[config.mk]
export PLATFORM = ihp-sg13g2
export DESIGN_NAME = z_cba_reg_adder
export DESIGN_NICKNAME = d
export VERILOG_FILES = /design/src/rtl/z_cba_reg_adder.sv
export SDC_FILE = /design/constraint.sdc
export NUM_CORES = 1
export LEC_CHECK = 0
export ABC_AREA = 1
export BUFFER_PORTS_ARGS = -buffer_cell sg13g2_buf_2
export CORE_MARGIN = 24
export CORE_UTILIZATION = 50
export CTS_CLUSTER_SIZE = 5
export DETAILED_ROUTE_END_ITERATION = 10
export PLACE_DENSITY = 0.81
export SLEW_MARGIN = 20
export SYNTH_ARGS = -nofsm -noshare
export SYNTH_HDL_FRONTEND = slang
export SYNTH_SLANG_ARGS = --single-unit
[constraint.sdc]
create_clock -name clk -period 2.6 [get_ports clk]
set_input_delay 0.39 -clock clk [delete_from_list [all_inputs] [get_ports clk]]
set_output_delay 0.39 -clock clk [all_outputs]
set_load 0.01 [all_outputs]
[src/rtl/z_cba_reg_adder.sv]
// z_cba_reg_adder: registered carry-bypass adder with one-cycle latency
// Ports:
//   clk, rst_n          clock, asynchronous active-low reset
//   in_valid            operands valid; result captured on next rising edge
//   a, b, c_in          unsigned operands and carry into bit 0
//   sum, c_out          registered (a + b + c_in) and carry out of the top bit
//   p_all               registered &(a ^ b)
//   out_valid           registered copy of in_valid
module z_cba_reg_adder #(
    parameter int WIDTH = 16,
    parameter int BLOCK = 4
) (
    input  logic             clk,
    input  logic             rst_n,
    input  logic             in_valid,
    input  logic [WIDTH-1:0] a,
    input  logic [WIDTH-1:0] b,
    input  logic             c_in,
    output logic [WIDTH-1:0] sum,
    output logic             c_out,
    output logic             p_all,
    output logic             out_valid
);
    localparam int NG = WIDTH / BLOCK;
    logic [WIDTH-1:0] prop, gen, ci, co, s;
    logic [NG:0]      gc;
    logic [WIDTH-1:0] sum_q, sum_d;
    logic             c_out_q, c_out_d, p_all_q, p_all_d, out_valid_q;
    assign prop  = a ^ b;
    assign gen   = a & b;
    assign gc[0] = c_in;
    for (genvar g = 0; g < NG; g++) begin : grp
        for (genvar j = 0; j < BLOCK; j++) begin : fa
            if (j == 0) begin : first
                assign ci[g*BLOCK+j] = gc[g];
            end else begin : rest
                assign ci[g*BLOCK+j] = co[g*BLOCK+j-1];
            end
            assign s[g*BLOCK+j]  = prop[g*BLOCK+j] ^ ci[g*BLOCK+j];
            assign co[g*BLOCK+j] = gen[g*BLOCK+j] | (prop[g*BLOCK+j] & ci[g*BLOCK+j]);
        end
        // skip path must be gated by the group carry-in, or an all-propagate group would invent a carry
        assign gc[g+1] = co[g*BLOCK+BLOCK-1] | (&prop[g*BLOCK +: BLOCK] & gc[g]);
    end
    always_comb begin
        sum_d   = in_valid ? s : sum_q;
        c_out_d = in_valid ? gc[NG] : c_out_q;
        p_all_d = in_valid ? &prop : p_all_q;
    end
    always_ff @(posedge clk or negedge rst_n) begin
        if (!rst_n) begin
            sum_q       <= '0;
            c_out_q     <= 1'b0;
            p_all_q     <= 1'b0;
            out_valid_q <= 1'b0;
        end else begin
            sum_q       <= sum_d;
            c_out_q     <= c_out_d;
            p_all_q     <= p_all_d;
            out_valid_q <= in_valid;
        end
    end
    assign sum       = sum_q;
    assign c_out     = c_out_q;
    assign p_all     = p_all_q;
    assign out_valid = out_valid_q;
endmodule

* Yosys cells after proc, flatten, opt, wreduce, memory -nomap -nowiden
Index checks and enable logic that the tools add are counted.
** Cells by class
- Bitwise gates (word level) :: 58
- Reductions and logical operators :: 5
** Operators with widths (count)
- 1-bit bitwise AND :: 20
- 1-bit bitwise OR :: 20
- 16-bit bitwise AND :: 1
- 16-bit AND reduction :: 1
- 4-bit AND reduction :: 4
- 1-bit bitwise XOR :: 16
- 16-bit bitwise XOR :: 1
** Storage, ports and cells
- Flip-flop bits (word level) :: 19
- Input bits :: 36
- Output and inout bits :: 19
- Logic and storage cells :: 67

* Depth between registers and ports, before layout
Gate-level depths: netlist of the first run.
- Depth after elaboration :: 37
- Mapped depth :: 33
- Depth with buffers taken out :: 33

* Worst setup path after synthesis of the first run
OpenSTA, ideal clock, no wires.
- Kind :: input to register
- Start :: input a[0]
- End :: register sum_q[15] (netlist: sum[15])
- Setup time :: 117 ps
- Arrival :: 1927 ps
- Required time :: 2483 ps
- Setup slack :: 557 ps
- Stages on the path :: 33
- Buffers on the path :: 0
- Cells stage by stage :: nor2_2 o21ai_1 nand2_2 nand2_2 nand2_2 nand2_2 nand2_2 nand2_2 nand2_2 nand2_2 nand2_2 nand2_2 nand2_2 nand2_2 nand2_2 nand2_2 nand2_2 nand2_2 nand2_2 nand2_2 nand2_2 nand2_2 nand2_2 nand2_2 nand2_2 nand2_2 nand2_2 nand2_2 nand2_2 nand2_2 nand2_2 nand3_1 nand2_1
** Between the ends
- Longest elaborated chain between the ends :: 35
- Elaborated cells between the ends (all ways) :: 40
- Those cells by class :: bitwise (39); reduce/logical (1)
** Ends and longest elaborated chain
- start, declared :: RTL line 16 : input logic [WIDTH-1:0] a,
- 16-bit bitwise XOR :: RTL line 29 : assign prop = a ^ b;
- 1-bit bitwise AND :: RTL line 40 : assign co[g*BLOCK+j] = gen[g*BLOCK+j] | (prop[g*BLOCK+j] & ci[g*BLOCK+j]);
- 1-bit bitwise OR :: RTL line 40
- 1-bit bitwise AND :: RTL line 40
- 1-bit bitwise OR :: RTL line 40
- 1-bit bitwise AND :: RTL line 40
- 1-bit bitwise OR :: RTL line 40
- 1-bit bitwise AND :: RTL line 40
- [19 not listed]
- 1-bit bitwise OR (*) :: RTL line 43 : assign gc[g+1] = co[g*BLOCK+BLOCK-1] | (&prop[g*BLOCK +: BLOCK] & gc[g]);
- 1-bit bitwise AND (*) :: RTL line 40
- 1-bit bitwise OR (*) :: RTL line 40
- 1-bit bitwise AND (*) :: RTL line 40
- 1-bit bitwise OR (*) :: RTL line 40
- 1-bit bitwise AND (*) :: RTL line 40
- 1-bit bitwise OR (*) :: RTL line 40
- 1-bit bitwise XOR (*) :: RTL line 39 : assign s[g*BLOCK+j] = prop[g*BLOCK+j] ^ ci[g*BLOCK+j];
- end signal, assigned :: RTL line 57 : sum_q <= sum_d;
- end, declared :: RTL line 27 : logic [WIDTH-1:0] sum_q, sum_d;
Every way passes the cells marked *; elsewhere a longest branch is shown, timed or not.
A chain may end at the register's enable or synchronous reset.

* Final worst setup path of the first run
Same ends and word-level chain as after synthesis.

==> qor.csv, run 1 <==
stage,metric,value,unit
floorplanning,rows,17,
pwr,powerDensity,263,nW/um2
timing,drv_fanout,0,
job,drv_cap,0,
synth,avgSynthCellArea,15.4,um2
placement,dp_hpwl,4180,um
pwr,power_leakage,107,nW
floorplanning,dieArea,13300,um2
floorplanning,top_level_ports,55,
floorplanning,dieWidth,115,um
placement,portBuffers,54,
finish,fin_cells,208,
timing,rsz0062_at_grt,false,
finish,diodes,0,
timing,maxSlewViolCount,0,
cts,clock-sinks,19,
global_route,grt_pass1_wl,7170,um
finish,final_common_cell,buf_2,
cts,postCtsSetupRepairBufs,0,
routing,vias_per_cell,5.00,
worst_setup_path,cp.required,2.67,ns
synth,synth_cells,146,
finish,fill_cells,240,
floorplanning,start_util,52.6,%
worst_setup_path,path_max_fanout,2,
global_route,overflow,0,
floorplanning,core_region_area,4290,um2
synth,yosysSeqAreaShare,41.3,%
cts,ctsResizeCount,0,
synth,synth_warnings,1,
worst_setup_path,crit_start,a[0],
finish,syn2layout_area_growth,24.5,%
cts,cts_inserted_buffers,5,
worst_setup_path,timing.rr.end,sum[8],
global_route,antenna_found_initial,0,
synth,synthDominantCellAreaShare,41.3,%
timing,period_share,82.0,%
synth,netlist_area,2260,um2
placement,dp.cells,202,
finish,layout.nets,245,
synth,synth_seq_cells,19,
worst_setup_path,crit_end,sum[15],
floorplanning,n_tap_cell,0,
finish,drive_above_1_share,43.3,%
pwr,ir_drop,1560,uV
outcome,outcome,completed,
cts,htree_num_levels,2,
worst_setup_path,worst-r2r-setup-slack,2.17,ns
routing,drt_wl_total,4700,um
global_route,grtUsageTotal,5.13,%
global_route,grt_pass1_vias,1155,
routing,vias,1039,
routing,first_pass_iters,4,
routing,wl_per_cell,22.6,um
timing,timing.final.hold_violations,0,
worst_setup_path,cp-start-kind,input pin,
min_path,hold_class,flop to flop,
cts,cts_tree,built,
worst_setup_path,cp.arrival,2.20,ns
timing,worst_hold_slack,0.301,ns
timing,tightest_slew,0.234,ns
min_path,hold_path_depth,2,
timing,setup_tns,0,ns
cts,clkLatencyLatePin,0.18,ns
routing,drtAntennaViolNets,0,
finish,utilization,65.5,%
worst_setup_path,reg2reg_from,sum[8],
cts,root_buffer,buf_2,
worst_setup_path,crit_slowest_cell,o21ai_1,
cts,path_clk_slew,0.05,ns
worst_setup_path,crit_type,input pin to flop,
timing,period_needed,2.13,ns
routing,drc,0,
worst_setup_path,cp-end-kind,flop,
worst_setup_path,slowest_delay,0.10,ns
finish,layout_common_cells,"buf_2 (59), nand2_2 (29), dfrbpq_1 (19), nand2_1 (17), a21oi_1 (16)",
cts,ctsHoldBuffers,0,
synth,ys_types,19,
worst_setup_path,reg2reg_depth,2,
timing,skew,0,ns
routing,drt_iter0_drc,29,
global_route,grt_max_degree,9,
synth,syn_nets,182,
finish,multi_input_area,1260,um2
timing,slew_headroom,90.7,%
timing,setup_viol,0,
floorplanning,die_y,115,um
timing,max_freq,0.469,GHz
cts,clk_path_buf_depth,2,
finish,layout.area.seq,931,um2
synth,post-synth-top-area-cell,dfrbpq_1,
synth,ys_top_cells_by_area,"dfrbpq_1 (41%), nand2_2 (14%), xnor2_1 (9.7%)",
placement,gp_congestion,0.481,
worst_setup_path,crit_top_cell,nand2_2,
[synth_stat cells]
cell type,count
xnor2_1,15
nand2_1,17
nand4_1,4
inv_8,1
a22oi_1,1
nor4_1,1
nand2_2,29
xor2_1,15
mux2_1,1
o21ai_1,1
nor2_2,1
inv_1,3
nor2_1,15
dfrbpq_1,19
a21oi_1,16
buf_1,3
nor2b_1,1
buf_2,1
nand3_1,2
[logic make-up after synthesis]
family                    count (synthesis)  share of synthesized area, %
muxes                                     1                         0.805
DFF                                      19                          41.3
xor gates and xnor gates                 30                          19.3
buffers and inverters                     8                          2.90
AOI/OAI and AO/OA                        18                          7.32
and+or+nand+nor                          70                          28.4
[flip-flops by register name (all words and copies together) (netlist names)]
signal and cells:
p_all 1, c_out 1, out_valid 1, sum 16
[critical path, delay by kind of cell]
family                 cells  cell delay (ns)
and+or+nand+nor           32             1.63
buffers and inverters      1             0.07
AOI/OAI and AO/OA          1             0.10
[power by group]
| part | switching, W | internal [W] |
|---|---|---|
| Clock | 0.0000602 | 0.0000394 |
| Combinational | 0.0000975 | 0.0000847 |
| Sequential | 0.0000140 | 0.000443 |
[layout make-up]
cell class	count	area share, %
Sequential cell	19	33.1
Timing Repair Buffer	60	19.0
Clock inverter	1	0.194
Clock buffer	5	1.61
Inverter	4	1.23
Multi-Input combinational cell	119	44.8
[metrics by stage]
step	worst slack (ns)	total power, W	area (um2)
2_1_floorplan	0.557	0.000564	2260
4_1_cts	0.466	0.000745	2810
3_3_place_gp	0.392	0.000641	2760
3_5_place_dp	0.279	0.000648	2760
6_report	0.467	0.000739	2810
5_1_grt	0.301	0.000776	2810
[routing by layer]
| layer | wire, um | vias to the layer above | global-route usage, % | share of wire (%) |
|---|---|---|---|---|
| Metal3 | 1650 | 6 | 6.45 | 35 |
| Metal2 | 3030 | 426 | 15.2 | 64 |
| Metal1 | - | 607 | - | - |
| Metal4 | 18 | 0 | 0 | 0.38 |
| Metal5 | 0 | - | 0 | 0 |
[how the worst min path moves through the flow]
stage	startpoint	end	slack [ns]
floorplan	sum[15]	sum[15]	0.30
global placement	sum[15]	sum[15]	0.28
detailed placement	sum[6]	sum[6]	0.29
CTS	sum[6]	sum[6]	0.30
global route	sum[15]	sum[15]	0.32
finish	sum[6]	sum[6]	0.30
No activity file was read; power rests on OpenSTA's default activity.
==> inputs of run 2 (changes only) <==
Clock period 2.6 ns to 2.2 ns, I/O delays scaled along.
==> qor.csv, run 2 (same netlist as run 1, synthesis figures left out) <==
stage,metric,value,unit
finish,syn2layout_area_growth,25.2,%
cts,cts_inserted_buffers,5,
global_route,grt_pass1_wl,7210,um
finish,layout_common_cells,"buf_2 (59), nand2_2 (29), dfrbpq_1 (19), nand2_1 (17), a21oi_1 (16)",
finish,utilization,65.8,%
floorplanning,top_level_ports,55,
timing,maxSlewViolCount,0,
floorplanning,dieArea,13300,um2
worst_setup_path,reg2reg_depth,2,
routing,vias,1060,
finish,largest_reg_flops,16,
floorplanning,n_tap_cell,0,
routing,wl_per_cell,23.1,um
finish,layout.nets,247,
pwr,clockPowerShare,13.6,%
timing,setup_viol,0,
finish,layout.area.seq,931,um2
cts,htree_num_levels,2,
timing,max_freq,0.480,GHz
routing,wl_metal2,3170,um
floorplanning,die_y,115,um
cts,clock-sinks,19,
pwr,ir_drop,1640,uV
global_route,grt_pass1_vias,1113,
timing,tightest_slew,0.244,ns
pwr,pwr-share-seq,61.5,%
timing,setup_tns,0,ns
cts,clk_path_buf_depth,2,
finish,diodes,0,
global_route,grt_max_degree,9,
worst_setup_path,cp.arrival,2.15,ns
finish,stdcell_area,2820,um2
routing,drt_iter0_drc,105,
routing,wl_metal4,36,um
pwr,switching_share,23.7,%
timing,drv_fanout,0,
cts,clkLatencyLatePin,0.18,ns
floorplanning,dieWidth,115,um
placement,placed_area,2770,um2
finish,final_common_cell,buf_2,
timing,skew,0,ns
routing,vias_per_cell,5.05,
worst_setup_path,slowest_delay,0.10,ns
worst_setup_path,cp.required,2.27,ns
global_route,overflow,0,
cts,cts_tree,built,
placement,portBuffers,54,
routing,first_pass_iters,4,
global_route,grtUsageTotal,5.14,%
finish,fill_cells,223,
finish,drive_above_1_share,42.9,%
pwr,power_leakage,109,nW
pwr,powerDensity,311,nW/um2
floorplanning,core_region_area,4290,um2
finish,multi_input_area,1260,um2
worst_setup_path,cp-start-kind,input pin,
pwr,pwr-share-comb,24.9,%
min_path,hold_class,input pin to flop,
global_route,antenna_found_initial,0,
outcome,outcome,completed,
job,drv_cap,0,
worst_setup_path,cp-end-kind,flop,
routing,routed-wl-metal3,1650,um
cts,path_clk_slew,0.05,ns
timing,timing.final.hold_violations,0,
worst_setup_path,path_max_fanout,2,
worst_setup_path,crit_top_cell,nand2_2,
timing,slew_headroom,90.3,%
timing,period_share,94.8,%
timing,period_needed,2.09,ns
cts,root_buffer,buf_2,
routing,drc,0,
floorplanning,rows,17,
placement,dp_hpwl,4340,um
cts,ctsHoldBuffers,0,
min_path,hold_path_depth,1,
worst_setup_path,crit_type,input pin to flop,
placement,gp_congestion,0.481,
pwr,p_int,0.000671,W
floorplanning,start_util,52.6,%
pwr,p_sw,0.000208,W
routing,drt_wl_total,4850,um
routing,drtAntennaViolNets,0,
worst_setup_path,crit_slowest_cell,o21ai_1,
==> run 2: changes by cell type in the layout (fill, tap and decap cells not counted), sizes merged <==
| cell | delta |
|---|---|
| buf | +2 |
==> run 2: path summary, 6_finish.rpt <==
path | start | endpoint | slack (ns)
hold reg to reg | sum[15] | sum[15] | 0.30
max in group asynchronous | rst_n | sum[15] | 1.50
hold / removal | in_valid | out_valid | 0.28
setup reg to reg | c_out | c_out | 1.76
min in group asynchronous | rst_n | sum[4] | 0.39
setup / recovery | a[0] | sum[15] | 0.11
==> run 2: cell type report <==
type	count	area share, %
clock buffers	5	1.61
clock inverters	1	0.193
inverters	4	1.22
multi-input cells	119	44.6
flip-flops and latches	19	33.0
repair buffers	62	19.4
==> run 2: power by group through the flow <==
stage	logic [W]	registers [W]	clock network (W)
3_5_place_dp	0.000221	0.000548	0
6_report	0.000219	0.000541	0.000119
3_3_place_gp	0.000212	0.000546	0
5_1_grt	0.000240	0.000544	0.000133
2_1_floorplan	0.000109	0.000557	0
4_1_cts	0.000221	0.000541	0.000122
==> run 2: per-layer routing <==
layer	part of all wire, %	global-route usage (%)
Metal5	0	0
Metal4	0.74	0
Metal3	34	6.73
Metal2	65	14.9
==> run 2: critical path: cells and delay by family <==
kind / cells / cell delay, ns
and+or+nand+nor: 32 / 1.66
buffers and inverters: 1 / 0.06
AOI/OAI and AO/OA: 1 / 0.10
==> run 2: what timing repair did <==
action / in CTS / in global routing
setup buffers: 0 / 1
gates resized for setup: 0 / 0
endpoints found under the setup margin: 0 / 2
==> run 2: stage by stage <==
step           setup slack [ns]  cells  hold WS, ns  power, W
6_report                  0.115    210        0.279  0.000879
5_1_grt                -0.00400    210        0.263  0.000918
4_1_cts                   0.117    209        0.273  0.000885
3_5_place_dp            -0.0748    203        0.288  0.000769
3_3_place_gp             0.0515    203        0.283  0.000758
2_1_floorplan             0.217    146        0.296  0.000666
